--- src/rtl/multiplicador_pkg.sv ---
// Shared definitions for the sequential multiplier: FSM encoding, default
// operand width and the iteration-counter width helper.
package multiplicador_pkg;

  localparam int N_DEFAULT = 4;

  typedef enum logic [1:0] {
    IDLE = 2'd0,
    RUN  = 2'd1,
    DONE = 2'd2
  } state_t;

  // ceil(log2 n), never narrower than one bit so N=1 still has a counter.
  function automatic int cnt_width(input int n);
    int w;
    w = $clog2(n);
    return (w < 1) ? 1 : w;
  endfunction

  localparam int CNT_W_DEFAULT = cnt_width(N_DEFAULT);

endpackage

--- src/rtl/multiplicador_seq4_if.sv ---
// Request/result bundle of the multiplier: operands and start in, product
// with busy/done status out.
interface multiplicador_seq4_if #(
  parameter int N = multiplicador_pkg::N_DEFAULT
);
  logic             start;
  logic [N-1:0]     A;
  logic [N-1:0]     B;
  logic [2*N-1:0]   P;
  logic             busy;
  logic             done;

  modport master (output start, A, B, input P, busy, done);
  modport slave  (input start, A, B, output P, busy, done);
endinterface

--- src/rtl/somador_mult4.sv ---
// Combinational N-bit ripple adder with carry-in tied low; the single adder
// shared by every iteration of the multiplier.
module somador_mult4 #(
  parameter int N = multiplicador_pkg::N_DEFAULT
) (
  input  logic [N-1:0] a,
  input  logic [N-1:0] b,
  output logic [N-1:0] sum,
  output logic         cout
);

  logic [N:0] carry;

  assign carry[0] = 1'b0;

  generate
    for (genvar gi = 0; gi < N; gi++) begin : g_bit
      assign sum[gi]     = a[gi] ^ b[gi] ^ carry[gi];
      assign carry[gi+1] = (a[gi] & b[gi]) | (carry[gi] & (a[gi] ^ b[gi]));
    end
  endgenerate

  assign cout = carry[N];

endmodule

--- src/rtl/multiplicador_seq4.sv ---
// Shift-and-add unsigned multiplier: N iterations through one shared adder,
// registered product, busy during iterations and a one-cycle done strobe.
module multiplicador_seq4
  import multiplicador_pkg::*;
#(
  parameter int N = N_DEFAULT
) (
  input  logic                 clk,
  input  logic                 rst,
  multiplicador_seq4_if.slave  bus
);

  localparam int CNT_W = cnt_width(N);

  state_t             state_reg, state_next;
  logic [N-1:0]       m_reg, m_next;
  logic [N-1:0]       q_reg, q_next;
  logic [N-1:0]       acc_reg, acc_next;
  logic [CNT_W-1:0]   cnt_reg, cnt_next;
  logic [2*N-1:0]     p_reg, p_next;
  logic               busy_reg, busy_next;
  logic               done_reg, done_next;

  logic [N-1:0]       addend;
  logic [N-1:0]       sum;
  logic               cout;

  assign addend = q_reg[0] ? m_reg : '0;

  somador_mult4 #(.N(N)) u_somador (
    .a    (acc_reg),
    .b    (addend),
    .sum  (sum),
    .cout (cout)
  );

  always_ff @(posedge clk) begin
    if (rst) begin
      state_reg <= IDLE;
      m_reg     <= '0;
      q_reg     <= '0;
      acc_reg   <= '0;
      cnt_reg   <= '0;
      p_reg     <= '0;
      busy_reg  <= 1'b0;
      done_reg  <= 1'b0;
    end else begin
      state_reg <= state_next;
      m_reg     <= m_next;
      q_reg     <= q_next;
      acc_reg   <= acc_next;
      cnt_reg   <= cnt_next;
      p_reg     <= p_next;
      busy_reg  <= busy_next;
      done_reg  <= done_next;
    end
  end

  always_comb begin
    state_next = state_reg;
    m_next     = m_reg;
    q_next     = q_reg;
    acc_next   = acc_reg;
    cnt_next   = cnt_reg;
    p_next     = p_reg;

    unique case (state_reg)
      IDLE, DONE: begin
        // DONE accepts a new start just like IDLE so results can stream back-to-back.
        if (bus.start) begin
          m_next     = bus.A;
          q_next     = bus.B;
          acc_next   = '0;
          cnt_next   = '0;
          state_next = RUN;
        end else begin
          state_next = IDLE;
        end
      end
      RUN: begin
        // The adder carry becomes the new ACC MSB; the old Q[0] falls off the end.
        {acc_next, q_next} = {cout, sum, q_reg[N-1:1]};
        cnt_next           = cnt_reg + CNT_W'(1);
        if (cnt_reg == CNT_W'(N - 1)) begin
          p_next     = {cout, sum, q_reg[N-1:1]};
          state_next = DONE;
        end
      end
      default: state_next = IDLE;
    endcase

    busy_next = (state_next == RUN);
    done_next = (state_next == DONE);
  end

  assign bus.P    = p_reg;
  assign bus.busy = busy_reg;
  assign bus.done = done_reg;

endmodule
--- src/flat_wrapper.sv ---
// flat-port wrapper written by rule: the top's interface ports become plain ports
module multiplicador_seq4_flat import multiplicador_pkg::*;
#(
  parameter int N = N_DEFAULT
)
  (clk, rst, bus_start, bus_A, bus_B, bus_P, bus_busy, bus_done);
  multiplicador_seq4_if #(.N(N)) bus_i ();
  input  logic clk;
  input  logic rst;
  input wire logic [$bits(bus_i.start)-1:0] bus_start;
  input wire logic [$bits(bus_i.A)-1:0] bus_A;
  input wire logic [$bits(bus_i.B)-1:0] bus_B;
  output wire logic [$bits(bus_i.P)-1:0] bus_P;
  output wire logic [$bits(bus_i.busy)-1:0] bus_busy;
  output wire logic [$bits(bus_i.done)-1:0] bus_done;
  assign bus_i.start = bus_start;
  assign bus_i.A = bus_A;
  assign bus_i.B = bus_B;
  assign bus_P = bus_i.P;
  assign bus_busy = bus_i.busy;
  assign bus_done = bus_i.done;
  multiplicador_seq4 #(.N(N)) u_core (.clk(clk), .rst(rst), .bus(bus_i));
endmodule
--- config.mk ---
export PLATFORM = asap7
export DESIGN_NAME = multiplicador_seq4_flat
export DESIGN_NICKNAME = d
export VERILOG_FILES = /design/src/rtl/multiplicador_pkg.sv /design/src/rtl/multiplicador_seq4_if.sv /design/src/rtl/somador_mult4.sv /design/src/rtl/multiplicador_seq4.sv /design/src/flat_wrapper.sv
export SDC_FILE = /design/constraint.sdc
export NUM_CORES = 1
export LEC_CHECK = 0
export BUFFER_PORTS_ARGS = -buffer_cell BUFx2_ASAP7_75t_R
export CORE_MARGIN = 2.5
export CORE_UTILIZATION = 27
export CORNER = BC
export CTS_BUF_LIST = BUFx16f_ASAP7_75t_R
export DETAILED_ROUTE_END_ITERATION = 8
export GPL_ROUTABILITY_DRIVEN = 0
export PLACE_DENSITY = 0.48
export SLEW_MARGIN = 30
export SYNTH_ARGS = -nofsm -noshare
export SYNTH_HDL_FRONTEND = slang
export SYNTH_HIERARCHICAL = 1
export SYNTH_MINIMUM_KEEP_SIZE = 0
export SYNTH_SLANG_ARGS = --single-unit
--- constraint.sdc ---
# times in ps, capacitances in fF
create_clock -name clk -period 300 [get_ports clk]
set_input_delay 0 -clock clk [delete_from_list [all_inputs] [get_ports clk]]
set_output_delay 0 -clock clk [all_outputs]
set_load 1 [all_outputs]
==> Word-level counts from Yosys, hierarchy flattened <==
Cells that the tools add are included.
W data, S select, Z words.
{ "word_totals": {"output_inout_bits": 10, "wordCells": 48, "ff_bits": 26} }
{ "op_classes": {"mux": 10, "n_reduce_logical": 6, "eq_ne": 6, "bitwise_logic": 17, "n_addsub": 1} }
{ "op_table": {"columns": ["operator", "count"], "rows": [
  ["$pmux W4 S2", 2],
  ["$mux W4", 3],
  ["$pmux W2 S2", 2],
  ["$and A1 B1 Y1", 7],
  ["$xor A1 B1 Y1", 7],
  ["$eq A2 B2 Y1 const B", 3],
  ["$reduce_and A2 Y1", 3],
  ["$eq A2 B1 Y1 const B", 2],
  ["$mux W2", 2],
  ["$or A1 B1 Y1", 3],
  ["$add A2 B1 Y2 const B", 1],
  ["$logic_not A2 Y1", 1],
  ["$ne A2 B2 Y1 const B", 1],
  ["$reduce_bool A2 Y1", 1],
  ["$reduce_or A2 Y1", 1],
  ["$mux W1", 1]
]} }

==> Longest topological paths before layout <==
Gate-level depths: netlist of the first run.
{ "depth": {"word_depth": 9, "depth_mapped": 10} }

==> By module <==
The synthesis of the first run kept the hierarchy.
{ "by_module_without_submodules": {"columns": ["mod", "n_inst", "area_per_inst_um2", "cells_each"], "rows": [
  ["multiplicador_seq4", 1, 15.017, 108],
  ["somador_mult4", 1, 1.137, 11]
]} }

==> Worst setup path after synthesis of the first run <==
No wires, ideal clock.
{ "synth_timing": {"kind": "reg-to-reg", "from": "register u_core.q_reg[0]", "to": "register u_core.acc_reg[2]", "path_slack_ps": 73.3, "path_stages_with_launch": 11, "required_ps": 284.9, "period_less_slack_ps": 226.7, "arrival_time_ps": 211.6, "path_buffers": 0, "path_cell_list": "DFFHQNx1 NOR2x1 AND2x2 FAx1 INVx1 FAx1 INVx1 FAx1 INVx1 AND3x1 OA21x2"} }
{ "synth_between": {"elab_chain_len": 8, "elab_cells_between_ends": 13, "classes_between": "mux: 2; bitwise: 11"} }
{ "synth_rtl": {"columns": ["element", "line_no", "rtl"], "rows": [
  ["start: declaration", "multiplicador_seq4.sv:17", "logic [N-1:0] q_reg, q_next;"],
  ["start signal: assignment", "multiplicador_seq4.sv:50", "q_reg <= q_next;"],
  ["$mux W4", "multiplicador_seq4.sv:28", "assign addend = q_reg[0] ? m_reg : '0;"],
  ["named net u_core.addend[0]", "multiplicador_seq4.sv:24", "logic [N-1:0] addend;"],
  ["$and A1 B1 Y1 (2 in a row)", "somador_mult4.sv:19", "assign carry[gi+1] = (a[gi] & b[gi]) | (carry[gi] & (a[gi] ^ b[gi]));"],
  ["$or A1 B1 Y1", "somador_mult4.sv:19", null],
  ["$and A1 B1 Y1", "somador_mult4.sv:19", null],
  ["$or A1 B1 Y1", "somador_mult4.sv:19", null],
  ["$xor A1 B1 Y1", "somador_mult4.sv:18", "assign sum[gi] = a[gi] ^ b[gi] ^ carry[gi];"],
  ["named net u_core.sum[3]", "multiplicador_seq4.sv:25", "logic [N-1:0] sum;"],
  ["$pmux W4 S2", "multiplicador_seq4.sv:67", "unique case (state_reg)"],
  ["end signal: assignment", "multiplicador_seq4.sv:51", "acc_reg <= acc_next;"],
  ["end: declaration", "multiplicador_seq4.sv:18", "logic [N-1:0] acc_reg, acc_next;"]
]} }
The timed path passes the listed nets, and every way through them passes these cells.
A chain may end at the register's enable or synchronous reset.

==> Worst setup path after layout of the first run <==
Same ends and word-level chain as after synthesis.

==> results of run 1 <==
where the power goes:
group	switching (mW)	internal (mW)	leakage [nW]
sequential	0.00514	0.127	3.92
combinational	0.0133	0.0147	7.54
clock	0.0479	0.0931	1.03
cells in the final DEF (no fill, tap or decap):
cell,count
NOR2x1,4
FAx1,3
AO221x1,1
AND3x1,8
OR2x2,1
AO22x2,8
AND5x2,1
NAND2x1,4
AND2x2,3
INVx3,2
INVx2,1
AO32x1,4
OA31x2,1
NAND2x2,1
OA21x2,9
OA211x2,12
XOR2x1,1
BUFx2,26
BUFx16f,3
DFFHQNx1,24
INVx1,25
OR3x1,1
routing by layer:
layer / wire, um / part of all wire, %
M2: 143 / 44
M3: 139 / 43
M4: 28 / 8.6
M5: 14 / 4.3
M6: 0 / 0
M7: 0 / 0
critical path, cell delays in order, from the launching register on:
cell and delay (ps):
DFFHQNx1 51, NOR2x1 20, AND2x2 20, FAx1 15, INVx1 12, FAx1 17
INVx1 12, FAx1 29, INVx1 11, AND3x1 18, OA21x2 16
cell families after synthesis:
kind of cell             count (synthesis)
flip-flops                              24
AND/OR/NAND/NOR                         23
buffers and inverters                   33
XOR/XNOR                                 1
AO/OA/AOI/OAI                           35
adder cells (fa/ha/maj)                  3
worst max path at each step:
stage / to / slack, ps / cells after the start
2_1_floorplan: u_core/acc_reg[2] / 73 / 10
3_3_place_gp: u_core/acc_reg[2] / 69 / 10
3_5_place_dp: u_core/acc_reg[2] / 65 / 10
4_1_cts: u_core/acc_reg[2] / 68 / 10
5_1_grt: u_core/acc_reg[2] / 57 / 10
6_report: u_core/acc_reg[2] / 70 / 10
through the flow:
step	util [%]	std cells	hold WS, ps
2_1_floorplan	-	119	11.1
3_3_place_gp	33.3	187	22.5
3_5_place_dp	33.3	187	22.6
4_1_cts	36.0	197	0.0406
5_1_grt	36.0	197	0.804
6_report	36.0	197	0.401
final cells by class:
class / instances / area, um^2 / share of cell area [%]
Multi-Input combinational cell: 62 / 7.38 / 36.7
Sequential cell: 24 / 7.00 / 34.8
Timing Repair Buffer: 26 / 1.90 / 9.43
Tap cell: 54 / 1.57 / 7.83
Inverter: 27 / 1.22 / 6.09
Clock buffer: 3 / 0.962 / 4.79
Clock inverter: 1 / 0.0729 / 0.363
==> results_dict.tcl, run 1 <==
set metrics [dict create \
    min_from "bus_B[0]" \
    slew_viol_final 0 \
    clock_latency_ps 30 \
    r2r_cells 10 \
    setup_ws_ps 69.5 \
    final_antenna_net_count 0 \
    synth_area_um2 16.2 \
    finalCritPeriodShare_pct 76.8 \
    routedWlPerCell_um 1.65 \
    cts_max_level 1 \
    path_class "flip-flop to flip-flop" \
    yosysSeqAreaShare_pct 43.3 \
    dp_slack_ps 64.7 \
    critPathLaunchType "flip-flop" \
    area_growth_pct 24.5 \
    cts-root-buf "BUFx16f" \
    cts_tree "built" \
    synthAdderAreaFrac_pct 3.79 \
    cap_violations 0 \
    yosysTopAreaCell "DFFHQNx1" \
    holdPathEnd "u_core/q_reg[0]" \
    die_w_um 12.7 \
    clock-sinks 24 \
    yosysWarnings 34 \
    rsz0062_at_grt "false" \
    min_path_cells 3 \
    vias 1074 \
    dp_hpwl_um 236 \
    synthTopCellsByArea "DFFHQNx1 43%, OA211x2 8.7%, AO22x2 7.2%" \
    io_pins 21 \
    drive_above_1_share_pct 47.6 \
    ys_ff_latch 24 \
    final_area_um2 20.1 \
    drtPass1Iterations 2 \
    syn-instance-count 119 \
    hold_viol 0 \
    use_m4_pct 1.58 \
    path_max_fanout 5 \
    nNetsFinal 158 \
    timing.rr.end "u_core/acc_reg[2]" \
    synth-compound-area-share_pct 26.7 \
    yosysMostFrequentCell "INVx1" \
    ctsResizeCount 0 \
    viasPerCell 5.45 \
    synthXorXnorAreaFrac_pct 1.08 \
    grt_busiest_layer "M2" \
    power_mw 0.301 \
    clk_path_buf_depth 2 \
    synth.top_cell.area_share_pct 43.3 \
    synth_nets 133 \
    grt_pass1_vias 1047 \
    grt_pass1_wl_um 534 \
    wl_um 326 \
    hold_class "primary input to flip-flop" \
    grt_util_m3_pct 4.41 \
    reg2reg_from "u_core/q_reg[0]" \
    m2_usage_pct 5.68 \
    maxSlewHeadroom_pct 72.2 \
    power.density_mw_per_mm2 15000 \
    r2r_slack_ps 70 \
    fp-row-count 27 \
    skew_ps 2.61 \
    tns_ps 0 \
    vdd_drop_max_mv 4.26 \
    required_ps 321 \
    port_buffers 20 \
    grt_usage_pct 2.56 \
    setup_viol 0 \
    cp.arrival_ps 251 \
    synth.distinct_cells 23 \
    status "complete, no violations" \
    drtIter0Drc 28 \
    fmax_ghz 4.34 \
    overflow 0 \
    drc 0 \
    nFillCells 269 \
    synth-async-reset-ratio_pct 0 \
    synthSimpleGateAreaFrac_pct 14.1 \
    tightest_slew_ps 88.9 \
    dieArea_um2 162 \
    cts_hold_buf 6 \
    synth_comb_area_leader "compound AO/OA/AOI/OAI gates" \
    cts_setup_buffers 0 \
    initial_core_util_pct 28.9 \
    startpoint "u_core/q_reg[0]" \
    end_kind "flip-flop" \
    syn_area_per_cell_um2 0.136 \
    synthTopCellsByCount "25 x INVx1, 24 x DFFHQNx1, 12 x OA211x2" \
    grt_max_degree 19 \
    n_antenna_cell 0 \
    cts_buffers 3 \
    dpl-instance-area_um2 18.6 \
    period_minus_slack_ps 230 \
    largest_register_ffs 8 \
    path_clk_slew_ps 9 \
    core_um2 55.9 \
    synth_top_flop_cell "DFFHQNx1" \
    p_leak_nw 12.5 \
    die_h_um 12.7 \
]
Note: power is estimated with default switching activity, not from simulation.
==> run 2, diff against run 1 <==
==> constraint.sdc (replaced) <==
# times in ps, capacitances in fF
create_clock -name clk -period 220 [get_ports clk]
set_input_delay 0 -clock clk [delete_from_list [all_inputs] [get_ports clk]]
set_output_delay 0 -clock clk [all_outputs]
set_load 1 [all_outputs]
==> run 2 against run 1 <==
Net effect: sequential share of layout area decreased by 1.1 points; setup slack got worse by 67 ps; utilization increased by 1.2 points; cell area increased by 3.4%; sequential power increased by 36%; largest power group unchanged; count of clock-buffer cells in the layout unchanged; register-to-register slack got worse by 67 ps; sequential cell count unchanged; highest routed layer unchanged; first-iteration DRC count decreased by 39%.
==> results_dict.tcl, run 2 (synthesized netlist as in run 1, its figures left out) <==
set metrics [dict create \
    rsz0062_at_grt "true" \
    status "complete, no violations" \
    path_class "flip-flop to flip-flop" \
    hold_class "primary input to flip-flop" \
    internal_power_mw 0.322 \
    critPathLaunchType "flip-flop" \
    final_area_um2 20.8 \
    cts_max_level 1 \
    final_antenna_net_count 0 \
    fmax_ghz 4.60 \
    cp.arrival_ps 238 \
    period_minus_slack_ps 217 \
    drtIter0Drc 17 \
    drive_above_1_share_pct 50.3 \
    die_h_um 12.7 \
    clock-sinks 24 \
    viasPerCell 5.43 \
    area_growth_pct 28.7 \
    p_comb_share_pct 10.7 \
    hold_viol 0 \
    grt_max_degree 19 \
    vdd_drop_max_mv 4.15 \
    grt_pass1_wl_um 535 \
    cap_violations 0 \
    instances_no_fill 205 \
    die_w_um 12.7 \
    slew_viol_final 0 \
    io_pins 21 \
    dieArea_um2 162 \
    cts_buffers 3 \
    end_kind "flip-flop" \
    routedWlPerCell_um 1.62 \
    maxSlewHeadroom_pct 81.8 \
    p_leak_nw 13.3 \
    drtPass1Iterations 2 \
    wl_um 333 \
    overflow 0 \
    ctsResizeCount 0 \
    port_buffers 20 \
    skew_ps 2.10 \
    cts_tree "built" \
    required_ps 240 \
    dp_cells 193 \
    setup_viol 0 \
    clock_latency_ps 30 \
    power_mw 0.411 \
    vias 1113 \
    startpoint "u_core/q_reg[0]" \
    path_max_fanout 4 \
    dp_hpwl_um 254 \
    grt_pass1_vias 1042 \
    pwr-share-seq_pct 43.4 \
    p_sw_share_pct 21.6 \
    power.density_mw_per_mm2 19800 \
    grt_usage_pct 2.55 \
    final_cell_mix "26 x INVx1, 26 x BUFx2, 23 x DFFHQNx1" \
    p_clk_share_pct 45.9 \
    nNetsFinal 166 \
    core_um2 55.9 \
    p_sw_mw 0.0889 \
    n_antenna_cell 0 \
    drc 0 \
    finalCritPeriodShare_pct 98.8 \
    tightest_slew_ps 58.1 \
    path_clk_slew_ps 9 \
    initial_core_util_pct 28.9 \
    min_from "bus_B[0]" \
    reg2reg_from "u_core/q_reg[0]" \
    clk_path_buf_depth 2 \
    cts-root-buf "BUFx16f" \
    dpl-instance-area_um2 19.2 \
    largest_register_ffs 8 \
    fp-row-count 27 \
]
==> run 2: what timing repair did <==
| action | CTS | global route |
|---|---|---|
| setup buffers | 0 | 2 |
| setup endpoints to repair | 0 | 1 |
| hold buffers | 6 | 0 |
| hold endpoints to repair | 6 | 0 |
==> run 2: path summary, 6_finish.rpt <==
path                            cells past startpoint  slack [ps]                 to
worst max-delay path                               10           3  u_core/acc_reg[2]
worst min-delay path                                3           2    u_core/q_reg[0]
worst max register to register                     10           3  u_core/acc_reg[2]
worst min register to register                      2          43    u_core/bus.P[2]
==> run 2: routing by layer <==
metal | share of wire (%) | routed length [um] | GRT usage [%] | vias to the layer above
M3 | 42 | 140 | 4.43 | 44
M5 | 3.9 | 13 | 0.818 | 0
M1 | - | - | - | 458
M7 | 0 | 0 | 0 | -
M6 | 0 | 0 | 0 | 0
M2 | 45 | 150 | 5.79 | 598
M4 | 8.4 | 28 | 1.46 | 13
==> run 2: worst max-delay path, cell delays in order, from the launching register on <==
cell	delay [ps]
DFFHQNx2	47
NOR2x1	12
AND2x2	18
FAx1	14
INVx1	12
FAx1	16
INVx1	13
FAx1	30
INVx1	12
AND3x1	18
OA21x2	16
==> run 2: power by group through the flow <==
stage | sequential, mW | clock [mW] | combinational (mW)
6_report | 0.179 | 0.189 | 0.0439
5_1_grt | 0.179 | 0.194 | 0.0464
4_1_cts | 0.179 | 0.189 | 0.0437
3_5_place_dp | 0.183 | 0 | 0.0413
3_3_place_gp | 0.183 | 0 | 0.0407
2_1_floorplan | 0.183 | 0 | 0.0324
==> run 2: cell type report <==
| type | instances | area, um^2 |
|---|---|---|
| Clock buffer | 3 | 0.962 |
| Clock inverter | 1 | 0.0437 |
| Fill cell | 288 | 35.1 |
| Inverter | 27 | 1.22 |
| Multi-Input combinational cell | 62 | 7.38 |
| Sequential cell | 24 | 7.01 |
| Tap cell | 54 | 1.57 |
| Timing Repair Buffer | 34 | 2.60 |
==> run 2: per-stage QoR <==
step                setup slack (ps)  utilization, %  hold slack [ps]  TNS [ps]
finish                          2.73            37.2             1.85         0
global route                   -5.02            37.2             1.86     -5.02
CTS                             3.51            36.9             1.45         0
detailed placement             0.957            34.3             22.7         0
global placement                4.53            34.3             22.5         0
floorplan                     -0.136               -             11.1    -0.136
==> run 3, diff against run 2 <==
--- a/config.mk
+++ b/config.mk
@@ -9,10 +9,10 @@
 export CORE_MARGIN = 2.5
 export CORE_UTILIZATION = 27
 export CORNER = BC
-export CTS_BUF_LIST = BUFx16f_ASAP7_75t_R
 export DETAILED_ROUTE_END_ITERATION = 8
 export GPL_ROUTABILITY_DRIVEN = 0
 export PLACE_DENSITY = 0.48
+export SETUP_SLACK_MARGIN = 50.0
 export SLEW_MARGIN = 30
 export SYNTH_ARGS = -nofsm -noshare
 export SYNTH_HDL_FRONTEND = slang
==> run 3 against run 2 <==
Net effect: non-clock buffer count grew 15; register-to-register slack about the same; hold slack gained 1.7 ps; sequential cell count stayed put; via count is 6.6% higher; fmax shrank 0.49%; critical endpoint unchanged; largest cell class unchanged; highest routed layer unchanged; global-route usage is essentially flat; combinational power grew 13%.
==> results_dict.tcl, run 3 (synthesized netlist as in run 1, its figures left out) <==
set metrics [dict create \
    cts_max_level 1 \
    final_cell_mix "41 x BUFx2, 25 x INVx1, 23 x DFFHQNx1" \
    skew_ps 3.45 \
    max_stage_delay_ps 50 \
    tightest_slew_ps 57.9 \
    area_growth_pct 31.7 \
    drtIter0Drc 46 \
    n_antenna_cell 0 \
    initial_core_util_pct 28.9 \
    nFillCells 278 \
    grt_pass1_wl_um 538 \
    dp_hpwl_um 243 \
    routedWlPerCell_um 1.47 \
    core_um2 55.9 \
    port_buffers 20 \
    hold_viol 0 \
    required_ps 249 \
    cts_tree "built" \
    cap_violations 0 \
    io_pins 21 \
    p_leak_nw 13.4 \
    final_antenna_net_count 0 \
    tns_ps 0 \
    setup_viol 0 \
    clk_path_buf_depth 2 \
    maxSlewHeadroom_pct 81.9 \
    end_kind "flip-flop" \
    vdd_drop_max_mv 3.21 \
    hold_class "primary input to flip-flop" \
    fp-row-count 27 \
    regArea_um2 7.01 \
    overflow 0 \
    dr_wl_m4_um 31 \
    fmax_ghz 4.58 \
    nNetsFinal 181 \
    largest_register_ffs 8 \
    rsz0062_at_grt "true" \
    status "complete, no violations" \
    viasPerCell 5.40 \
    critPathLaunchType "flip-flop" \
    dieArea_um2 162 \
    grt_usage_pct 2.53 \
    die_h_um 12.7 \
    cts_buffers 3 \
    utilization_pct 38.1 \
    clock_latency_ps 37 \
    crit_chain "NOR2x1 > AND2x2 > FAx1 > INVx1 > FAx1 > INVx1 > FAx1 > INVx1 > AND3x1 > OA21x2" \
    slew_viol_final 0 \
    path_class "flip-flop to flip-flop" \
    cts-root-buf "BUFx2" \
    period_minus_slack_ps 218 \
    m3WireLength_um 148 \
    path_clk_slew_ps 32 \
    layout_commonest_cell "BUFx2" \
    wl_um 324 \
    grt_pass1_vias 1154 \
    hold_ws_ps 3.56 \
    drive_above_1_share_pct 55.4 \
    drtPass1Iterations 4 \
    vias 1187 \
    drc 0 \
    power_mw 0.302 \
    finalCritPeriodShare_pct 99.2 \
    path_max_fanout 3 \
    die_w_um 12.7 \
    crit_slowest_cell "DFFHQNx2" \
    clock-sinks 24 \
    cp.arrival_ps 248 \
    grt_max_degree 19 \
    multi_input_area_um2 7.38 \
    m2_length_um 122 \
    power.density_mw_per_mm2 14200 \
]
[run 3: cell count changes in the layout (fill, tap and decap cells not counted), sizes merged]
cell / previous run / this run
BUF: 37 / 52
[run 3: per-layer routing]
layer,GRT usage (%),part of all wire [%],vias up
M4,1.51,9.6,12
M3,4.74,46,61
M2,5.05,38,627
M7,0,0,-
M5,1.09,6.5,0
M6,0,0,0
M1,-,-,487
[run 3: through the flow]
stage          setup WS [ps]  cell area, um^2  cells
2_1_floorplan         -0.136             16.2    119
3_3_place_gp            4.88             19.1    192
3_5_place_dp            3.07             19.1    192
4_1_cts                 2.07             21.1    219
5_1_grt                -7.40             21.3    220
6_report                1.66             21.3    220
[run 3: timing repair]
| item | 4_1_cts | 5_1_grt |
|---|---|---|
| setup buffers | 4 | 1 |
| pin swaps | 0 | 2 |
| endpoints found under the hold margin | 14 | 0 |
| endpoints found under the setup margin | 6 | 7 |
| gates resized for setup | 0 | 2 |
| hold buffers | 19 | 0 |
[run 3: final timing paths]
| kind | startpoint | to | slack, ps | cells past startpoint |
|---|---|---|---|---|
| min reg2reg | u_core/bus.P[2] | u_core/bus.P[2] | 44 | 2 |
| max reg2reg | u_core/q_reg[0] | u_core/acc_reg[2] | 2 | 10 |
| max | u_core/q_reg[0] | u_core/acc_reg[2] | 2 | 10 |
| min | bus_A[1] | u_core/m_reg[1] | 4 | 4 |
[run 3: layout make-up]
| class | instances | area share, % |
|---|---|---|
| Timing Repair Buffer | 49 | 17.8 |
| Clock inverter | 1 | 0.343 |
| Sequential cell | 24 | 33.0 |
| Tap cell | 54 | 7.40 |
| Multi-Input combinational cell | 62 | 34.7 |
| Clock buffer | 3 | 1.03 |
| Inverter | 27 | 5.76 |
[run 3: where the power goes]
| part | leakage [nW] | switching, mW | total (mW) | internal, mW |
|---|---|---|---|---|
| clock network | 0.179 | 0.0535 | 0.0749 | 0.0214 |
| registers | 3.97 | 0.00538 | 0.177 | 0.172 |
| logic | 9.30 | 0.0219 | 0.0498 | 0.0279 |
| total | 13.4 | 0.0808 | 0.302 | 0.221 |
[run 3: critical path: cells and delay by family, from the launching register on]
| family | cells | cell delay (ps) |
|---|---|---|
| AO/OA/AOI/OAI | 1 | 16 |
| adder cells (fa/ha/maj) | 3 | 60 |
| buffers and inverters | 3 | 36 |
| flip-flops | 1 | 50 |
| AND/OR/NAND/NOR | 3 | 48 |
